<file path="src/rtl/iterative_divider.sv">
`timescale 1ns/1ps
// ----------------------------------------------------------------------------
// iterative_divider
//   Multi-cycle restoring divider that produces one quotient bit per clock.
//   It divides signed (two's-complement) or unsigned operands by working on
//   magnitudes and then applying a sign fix-up. The execute stage stalls
//   while busy is high and takes the results when done pulses.
//
//   Timing: the accepting edge loads the operands. DATA_WIDTH CALC edges
//   follow, then one FINISH edge registers the results and raises done.
//   Done is high for one cycle, so the consumer captures it on the
//   DATA_WIDTH+2nd edge after the accept.
//
// Ports
//   clk              rising-edge clock
//   rst              asynchronous, active-high reset
//   in_start         request; accepted only when idle and not in the done cycle
//   in_signed        1 = two's-complement operands, 0 = unsigned
//   in_num           numerator (dividend)
//   in_den           denominator (divisor)
//   out_busy         high from the accept edge until done drops
//   out_done         one-cycle pulse; results valid
//   out_quot         quotient; held until the next op finishes
//   out_rem          remainder; held until the next op finishes
//   out_div_by_zero  divide-by-zero flag of the last op; held like out_quot
//
// State   | meaning
// --------+----------------------------------------------------------------
// IDLE    | waiting for in_start; also retires the done cycle
// CALC    | shift/trial-subtract, one quotient bit per edge
// FINISH  | sign fix-up / div-by-zero override, registers results, raises done
// ----------------------------------------------------------------------------
module iterative_divider #(
    parameter int DATA_WIDTH = 32
) (
    input  logic                  clk,
    input  logic                  rst,
    input  logic                  in_start,
    input  logic                  in_signed,
    input  logic [DATA_WIDTH-1:0] in_num,
    input  logic [DATA_WIDTH-1:0] in_den,
    output logic                  out_busy,
    output logic                  out_done,
    output logic [DATA_WIDTH-1:0] out_quot,
    output logic [DATA_WIDTH-1:0] out_rem,
    output logic                  out_div_by_zero
);

    localparam int CW = $clog2(DATA_WIDTH);

    typedef enum logic [1:0] {
        IDLE   = 2'd0,
        CALC   = 2'd1,
        FINISH = 2'd2
    } state_t;

    state_t                state;
    logic [CW-1:0]         count;
    logic [DATA_WIDTH-1:0] quot_acc;
    logic [DATA_WIDTH-1:0] rem_acc;
    logic [DATA_WIDTH-1:0] den_mag;
    logic [DATA_WIDTH-1:0] num_lat;
    logic                  sign_q;
    logic                  sign_r;
    logic                  dbz_lat;

    logic                  num_neg;
    logic                  den_neg;
    logic [DATA_WIDTH-1:0] num_mag_in;
    logic [DATA_WIDTH-1:0] den_mag_in;

    logic                  shift_top;
    logic [DATA_WIDTH-1:0] shift_low;
    logic                  borrow;
    logic [DATA_WIDTH-1:0] diff;
    logic                  restore;

    // Operand magnitudes. Negating MIN wraps to MIN, and MIN read as an
    // unsigned value is the correct magnitude.
    always_comb begin
        num_neg    = in_signed & in_num[DATA_WIDTH-1];
        den_neg    = in_signed & in_den[DATA_WIDTH-1];
        num_mag_in = num_neg ? (~in_num + 1'b1) : in_num;
        den_mag_in = den_neg ? (~in_den + 1'b1) : in_den;
    end

    // The shifted partial remainder is DATA_WIDTH+1 bits wide: {shift_top,
    // shift_low}. The trial subtract works on the low part and produces a
    // borrow-out. A set top bit means the value already exceeds any divisor,
    // so restore is chosen only when there is a borrow and the top bit is
    // clear. In the non-restore case the true difference is below den_mag,
    // so the DATA_WIDTH-bit diff is exact.
    always_comb begin
        shift_top      = rem_acc[DATA_WIDTH-1];
        shift_low      = {rem_acc[DATA_WIDTH-2:0], quot_acc[DATA_WIDTH-1]};
        {borrow, diff} = {1'b0, shift_low} - {1'b0, den_mag};
        restore        = borrow & ~shift_top;
    end

    always_ff @(posedge clk or posedge rst) begin
        if (rst) begin
            state           <= IDLE;
            count           <= '0;
            quot_acc        <= '0;
            rem_acc         <= '0;
            den_mag         <= '0;
            num_lat         <= '0;
            sign_q          <= 1'b0;
            sign_r          <= 1'b0;
            dbz_lat         <= 1'b0;
            out_busy        <= 1'b0;
            out_done        <= 1'b0;
            out_quot        <= '0;
            out_rem         <= '0;
            out_div_by_zero <= 1'b0;
        end else begin
            case (state)
                IDLE: begin
                    if (out_done) begin
                        // Done cycle: a start request here is ignored.
                        out_done <= 1'b0;
                        out_busy <= 1'b0;
                    end else if (in_start) begin
                        num_lat  <= in_num;
                        quot_acc <= num_mag_in;
                        rem_acc  <= '0;
                        den_mag  <= den_mag_in;
                        sign_q   <= num_neg ^ den_neg;
                        sign_r   <= num_neg;
                        dbz_lat  <= (in_den == '0);
                        count    <= CW'(DATA_WIDTH - 1);
                        out_busy <= 1'b1;
                        state    <= CALC;
                    end
                end
                CALC: begin
                    quot_acc <= {quot_acc[DATA_WIDTH-2:0], ~restore};
                    rem_acc  <= restore ? shift_low : diff;
                    count    <= count - 1'b1;
                    if (count == '0) begin
                        state <= FINISH;
                    end
                end
                FINISH: begin
                    if (dbz_lat) begin
                        out_quot <= '1;
                        out_rem  <= num_lat;
                    end else begin
                        out_quot <= sign_q ? (~quot_acc + 1'b1) : quot_acc;
                        out_rem  <= sign_r ? (~rem_acc + 1'b1) : rem_acc;
                    end
                    out_div_by_zero <= dbz_lat;
                    out_done        <= 1'b1;
                    state           <= IDLE;
                end
                default: begin
                    state <= IDLE;
                end
            endcase
        end
    end

endmodule

</file>
<file path="config.mk">
export PLATFORM = ihp-sg13g2
export DESIGN_NAME = iterative_divider
export DESIGN_NICKNAME = d
export VERILOG_FILES = /design/src/rtl/iterative_divider.sv
export SDC_FILE = /design/constraint.sdc
export NUM_CORES = 1
export LEC_CHECK = 0
export ABC_AREA = 1
export BUFFER_PORTS_ARGS = -buffer_cell sg13g2_buf_2
export CAP_MARGIN = 15
export CORE_UTILIZATION = 40
export DETAILED_ROUTE_END_ITERATION = 12
export SKIP_LAST_GASP = 1
export SYNTH_ARGS = -nofsm -noshare
export SYNTH_HDL_FRONTEND = slang
export SYNTH_SLANG_ARGS = --single-unit
</file>
<file path="constraint.sdc">
create_clock -name clk -period 7.1 [get_ports clk]
set_input_delay 0.355 -clock clk [delete_from_list [all_inputs] [get_ports clk]]
set_output_delay 0.355 -clock clk [all_outputs]
set_load 0.02 [all_outputs]
</file>
After elaboration in Yosys (flattened, before gate mapping)
Index checks and enable logic that the tools add are counted.
Storage, ports and cells
  output and inout bits: 67
  word-level logic and storage cells: 69
  register bits after elaboration: 205
Cells by class
  bitwise gates (word level): 11
  mux-type cells: 23
  add/subtract/negate cells: 6
  reduce and logical (&&, ||, !) cells: 10
  eq/ne operators: 5
Operators with widths (count)
  $mux 32: 11
  $add 32x1->32 const B: 4
  $not 32->32: 4
  $pmux 32 s2: 2
  $sub 32x32->33: 1
  $logic_not 32->1: 1
  $mux 5: 2
  $pmux 5 s2: 1
  $reduce_and 3->1: 3
  $mux 2: 3
  $ne 2x2->1 const B: 3
  $reduce_bool 2->1: 3
  $logic_not 5->1: 1
  $sub 5x1->5 const B: 1
  $pmux 2 s2: 1
  $and 1x1->1: 3
  $not 1->1: 3
  $eq 2x1->1 const B: 1
  $eq 2x2->1 const B: 1
  $logic_not 2->1: 1
  $mux 1: 2
  $pmux 1 s2: 1
  $reduce_and 2->1: 1
  $xor 1x1->1: 1

Longest topological paths before layout
Gate-level depths: netlist of run 1.
  depth after elaboration: 6
  gate-level depth with buffers: 38
  gate-level depth less buffers: 38

Worst setup path after synthesis of run 1
Ideal clock, no wire load.
  path type: input to register
  start: input in_den[1]
  end: register dbz_lat
  arrival: 2786 ps
  required time: 6983 ps
  path buffers: 0
  setup slack: 4197 ps
  cell stages on the path: 27
  path through: inv_1 > nand3b_1 > nand2b_2 > nor3_2 > nor2b_2 > nand2b_1 > nand2b_2 > nor3_2 > nor2b_2 > nand2b_2 > nor3_1 > nor2b_2 > nand2b_2 > nor2_2 > nand2b_2 > nor2_2 > nand2b_2 > nor3_1 > nor2b_2 > nand2b_2 > nor3_1 > nor2b_2 > nor2b_1 > nand2b_2 > nand2b_1 > nor3_1 > a21o_1
RTL lines
  from (decl): line 41  | input logic [DATA_WIDTH-1:0] in_den,
  to (signal assigned): line 130  | dbz_lat <= (in_den == '0);
  to (decl): line 65  | logic dbz_lat;

Worst setup path in the final report of run 1
  start: register rem_acc[0]
  end: register rem_acc[9]
On the way
  cells in the longest elaborated chain, start to end: 4
Ends and longest elaborated chain
  from (decl): line 60  | logic [DATA_WIDTH-1:0] rem_acc;
  from (signal assigned): line 138  | rem_acc <= restore ? shift_low : diff;
  $sub 32x32->33 *: line 96  | {borrow, diff} = {1'b0, shift_low} - {1'b0, den_mag};
  $and 1x1->1: line 97  | restore = borrow & ~shift_top;
  $mux 32 *: line 138
  $pmux 32 s2 *: line 117  | case (state)
Mark *: on every way between the ends. The rest lies on a longest branch, timed or not.
A chain may end at the register's enable or synchronous reset.

==> summary.txt, run 1 <==
Worst-path maximum fanout = 8
CTS sink count = 205
Later-pin clock latency in the skew report = 310 ps
Drt first pass iters = 4
Critical path's most frequent cell = nand3_1
Largest net degree at the start of global routing = 9
CP startpoint = rem_acc[0]$_DFFE_PP0P_
Pins Over Slew Limit = 0
Worst hold slack = 244 ps
Max cap viols = 0
Minimum clock period after layout = 3580 ps
Ant. Diodes = 0
YS warnings = 1
Initial Util = 40.8%
CTS buffer count = 31
N_taps = 0
Number of global-route vias before repair = 10,600
Final ANT Viol Nets = 0
Max Buffers Root-to-Sink = 3
Startpoint class of the critical path = flop
Global-route usage over all layers = 7.68%
Crit-path max cell delay = 290 ps
CTS Hold Bufs = 0
Crit path to = rem_acc[9]$_DFFE_PP0P_
Core box area = 54,000 um2
Cell family with most CP delay = simple AND/OR/NAND/NOR gates
Via count = 10,300
Number of port buffers = 134
Worst Skew = 11.0 ps
Finished layout cell area = 24,800 um2
Peak supply drop = 5.09 mV
Chip height = 270 um
Crit share post-route = 50.4%
Reg2reg setup slack = 3520 ps
Worst-Margin Slew = 466 ps
Vias/cell = 5.89
Full die area = 72,800 um2
Max Fclk = 280 MHz
Netlist cell types = 34
CP required = 7280 ps
WP buf/inv = 4
Chip width = 270 um
Max-fanout violation count = 0
PD cells = 212 nW/um2
Total Nets Final = 1,815
CTS tree = built
# IOs = 135
Setup bufs post-CTS = 0
Final wirelength = 42.8 mm
Crit path depth = 37
Final hold violation count = 0
R2R cell count = 37
Placer congestion estimate = 0.485
Placed inst area = 23,400 um2
Post-Syn Area = 22,000 um2
Global-route wire length before repair = 67.3 mm
Worst Setup Path Type = reg2reg
Drt drc = 0
#FFs+latches synth = 205
Post-Syn Nets = 1,606
Fraction of layout cells with a size suffix above 1 = 14.5%
Sequential share of the synthesized area = 45.6%
Power Total = 5.26 mW
Starting DRT DRC Count = 445
Worst hold path class = in2reg
R2r startpoint = rem_acc[0]$_DFFE_PP0P_
RSZ-0062 raised after global routing = false
Final setup TNS = 0 ps
CP max stage cell = dfrbpq_1
Antenna violations before repair = 0
Crit. End Element = flop
GRT overflow = 0
P_leak = 1950 nW
Row cnt = 61
Syn Inst Count = 1,538
Reg clk slew, reported paths = 30 ps
Outcome = complete, no violations
Setup violations, final = 0
Post_cts resized = 0
Syn Area/Cell = 14.3 um2
R2R Path End = rem_acc[9]$_DFFE_PP0P_
Layout area overhead = 12.6%
Per-cell routed wire length = 24.5 um
Slew HR = 81.4%
Dpl hpwl = 35.3 mm
Worst hold stages = 3
H-Tree Level Count = 2
Critical path arrival = 3760 ps
CTS Root Cell = buf_8
## cells in the mapped netlist
library cell    n  area, um2
buf_8           4       94.3
buf_1          68        494
nor3_1         14        127
inv_8           1       18.1
nand4_1         1       10.9
o21ai_1       146       1320
buf_4           8        116
nor2b_1        10       90.7
dfrbpq_1      205      10000
nand3_1        95        862
nor4_1          1       10.9
a22oi_1        75        814
a21o_1         21        267
nand2b_1       21        191
inv_4           2       21.8
nand2b_2        9        131
nor2_1        168       1220
buf_2           2       18.1
inv_2           7       50.8
nand3b_1        4       50.8
nand2_2        22        240
a21oi_2         7        102
buf_16          1       45.4
nand2_1       197       1430
nor2b_2         5       63.5
xnor2_1        99       1440
a21oi_1       101        916
inv_1         180        980
nor3_2          5       81.6
mux2_1         13        236
and2_1          1       9.07
nor2_2         27        294
or2_1           1       9.07
xor2_1         17        247
## registers in the layout (all words and copies together) (netlist names)
name             flops
den_mag             32
num_lat             32
out_quot            32
out_rem             32
quot_acc            32
rem_acc             32
count                5
state                2
dbz_lat              1
out_busy             1
out_div_by_zero      1
out_done             1
sign_q               1
sign_r               1
## cells in the final DEF (no fill, tap or decap), types with 28 or more instances in the layout
master / instances
a21oi_1: 101
a22oi_1: 75
buf_1: 125
buf_16: 28
buf_2: 134
dfrbpq_1: 205
inv_1: 180
nand2_1: 197
nand3_1: 95
nor2_1: 168
o21ai_1: 146
xnor2_1: 99
## logic make-up after synthesis
logic type / share of synthesized area (%)
muxes: 1.07
and+or+nand+nor: 21.9
buffers and inverters: 8.34
DFF: 45.6
xor gates and xnor gates: 7.64
AOI/OAI and AO/OA: 15.5
## worst reg2reg max path: cells and delay by family, from the launching register on
family,cells,stage delay [ps]
flops,1,290
compound gates,4,410
simple gates,29,2090
buf+inv,4,650
## stage by stage
stage / util, % / std cells / setup slack [ps]
2_1_floorplan: - / 1538 / 3060
3_3_place_gp: 43.3 / 1714 / 3680
3_5_place_dp: 43.3 / 1714 / 3520
4_1_cts: 45.9 / 1748 / 3490
5_1_grt: 45.9 / 1748 / 3030
6_report: 45.9 / 1748 / 3520
## cell type report
| cell class | instances | area [um2] |
|---|---|---|
| Clock buffer | 34 | 1410 |
| Timing Repair Buffer | 259 | 2120 |
| Inverter | 190 | 1070 |
| Multi-Input combinational cell | 1060 | 10200 |
| Sequential cell | 205 | 10000 |
| Fill cell | 3311 | 29200 |
## power by group
group / switching [mW] / internal, mW
Sequential: 0.268 / 2.24
Combinational: 1.05 / 0.733
Clock: 0.331 / 0.631
## routing by layer
| metal | up-vias | wire (um) | track usage [%] |
|---|---|---|---|
| Metal5 | - | 0 | 0 |
| Metal4 | 0 | 1540 | 0.431 |
| Metal3 | 176 | 18900 | 12.4 |
| Metal2 | 4546 | 22300 | 18.5 |
| Metal1 | 5578 | - | - |
## how the worst min path moves through the flow
stage                    startpoint                     end  slack, ps
3_3_place_gp   count[4]$_DFFE_PP0P_    state[1]$_DFFE_PP0P_        280
3_5_place_dp   count[4]$_DFFE_PP0P_    state[1]$_DFFE_PP0P_        280
5_1_grt                   in_den[0]  den_mag[0]$_DFFE_PP0P_        200
4_1_cts                   in_den[0]  den_mag[0]$_DFFE_PP0P_        210
2_1_floorplan  count[4]$_DFFE_PP0P_    state[1]$_DFFE_PP0P_        260
6_report                  in_den[0]  den_mag[0]$_DFFE_PP0P_        240
Power figures use the tool's default switching activity.
==> run 2: changes to the inputs <==
- clock period: 7.1 -> 3.5 ns (I/O delays scaled with it)
==> run 2 against run 1 <==
Non-clock buffer count grew 37. Setup slack got worse by 3200 ps. Global-route usage about the same. Combinational power grew 110%. Critical path type unchanged.
==> summary.txt, run 2 (same netlist as run 1, synthesis figures left out) <==
Outcome = complete, no violations
Core box area = 54,000 um2
PD cells = 429 nW/um2
Power Total = 10.8 mW
Per-cell routed wire length = 24.3 um
Final ANT Viol Nets = 0
Max-fanout violation count = 0
Chip width = 270 um
Layout area overhead = 14.0%
Row cnt = 61
CTS tree = built
Crit. End Element = flop
Global-route usage over all layers = 7.64%
Placer congestion estimate = 0.487
P_leak = 1940 nW
Drt drc = 0
CTS buffer count = 31
CTS Root Cell = buf_8
Max cap viols = 0
Pre-CTS WS = 246 ps
Crit-path max cell delay = 200 ps
Max Fclk = 312 MHz
Fraction of layout cells with a size suffix above 1 = 15.1%
Filler cells = 3,268
CTS Hold Bufs = 0
Initial Util = 40.8%
Pins Over Slew Limit = 0
Antenna violations before repair = 0
Peak supply drop = 9.86 mV
Via count = 10,500
Chip height = 270 um
Full die area = 72,800 um2
Startpoint class of the critical path = flop
Number of port buffers = 134
Minimum clock period after layout = 3210 ps
Final worst slack = 292 ps
Reg2reg setup slack = 290 ps
Final hold violation count = 0
Vias/cell = 5.87
Final wirelength = 43.3 mm
Worst hold endpoint = num_lat[2]$_DFFE_PP0P_
Worst Hold Launch = in_num[2]
CP startpoint = quot_acc[0]$_DFFE_PP0P_
R2r startpoint = quot_acc[0]$_DFFE_PP0P_
Setup violations, final = 0
Slew HR = 81.3%
Worst hold stages = 3
Worst-path maximum fanout = 4
Starting DRT DRC Count = 479
N_taps = 0
# IOs = 135
Critical path arrival = 3370 ps
Commonest non-fill, non-tap cell in the layout = dfrbpq_1
Worst Skew = 10.6 ps
Global-route wire length before repair = 67.0 mm
Later-pin clock latency in the skew report = 310 ps
Worst Setup Path Type = reg2reg
Worst hold path class = in2reg
Reg clk slew, reported paths = 30 ps
Number of global-route vias before repair = 10,600
CTS sink count = 205
Drt first pass iters = 4
Crit share post-route = 91.7%
CP required = 3660 ps
Dpl hpwl = 35.2 mm
Worst-Margin Slew = 468 ps
Total Nets Final = 1,852
Max Buffers Root-to-Sink = 3
CP max stage cell = dfrbpq_2
Largest net degree at the start of global routing = 9
R2R Path End = out_quot[31]$_DFFE_PP0P_
R2R cell count = 38
Critical path's most frequent cell = nor2_2
GRT overflow = 0
Commonest cells after routing, fill and taps aside = 201 x dfrbpq_1, 197 x nand2_1, 178 x inv_1
Ant. Diodes = 0
H-Tree Level Count = 2
RSZ-0062 raised after global routing = true
## run 2: what timing repair did
action / 4_1_cts / 5_1_grt
gates resized for setup: 0 / 14
setup buffers: 0 / 31
setup endpoints to repair: 0 / 35
## run 2: power breakdown
part           total (mW)  switching, mW  internal, mW
combinational        3.73           2.16          1.57
clock                1.95          0.666          1.28
sequential           5.10          0.550          4.55
total                10.8           3.38          7.40
## run 2: area by class of cell
cell class	count	area, um2	area share [%]
multi-input combinational	1060	10200	40.5
sequential	205	10100	40.0
clock buffer	34	1410	5.62
timing repair buffer	296	2430	9.66
inverter	190	1070	4.27
## run 2: metal layers
metal | global-route usage [%] | up-vias | part of all wire, % | wire, um
Metal2 | 18.6 | 4637 | 53 | 23000
Metal3 | 12.3 | 173 | 44 | 19000
Metal5 | 0 | - | 0 | 0
Metal4 | 0.248 | 0 | 3.0 | 1290
Metal1 | - | 5662 | - | -
## run 2: worst max path at each step
stage                               end  cells after the start  slack (ps)
2_1_floorplan   rem_acc[20]$_DFFE_PP0P_                     36         780
3_3_place_gp   out_quot[31]$_DFFE_PP0P_                     38         320
3_5_place_dp     rem_acc[9]$_DFFE_PP0P_                     36         250
4_1_cts          rem_acc[9]$_DFFE_PP0P_                     36         230
5_1_grt        out_quot[31]$_DFFE_PP0P_                     38         -40
6_report       out_quot[31]$_DFFE_PP0P_                     38         290
## run 2: critical path, delay by kind of cell (launching register included)
family,cells,cell delay (ps)
simple gates,22,1790
buf+inv,10,460
compound gates,5,440
flops,1,200
xor+xnor,1,170
## run 2: stage by stage
stage,std cells,instance area (um2),util [%],TNS [ps],hold WS (ps)
after floorplan,1538,22000,-,0,259
after global routing,1785,25100,46.5,-185,57.7
after CTS,1754,24900,46.1,0,62.6
final,1785,25100,46.5,0,77.2
after detailed placement,1720,23500,43.4,0,283
after global placement,1720,23500,43.4,0,281
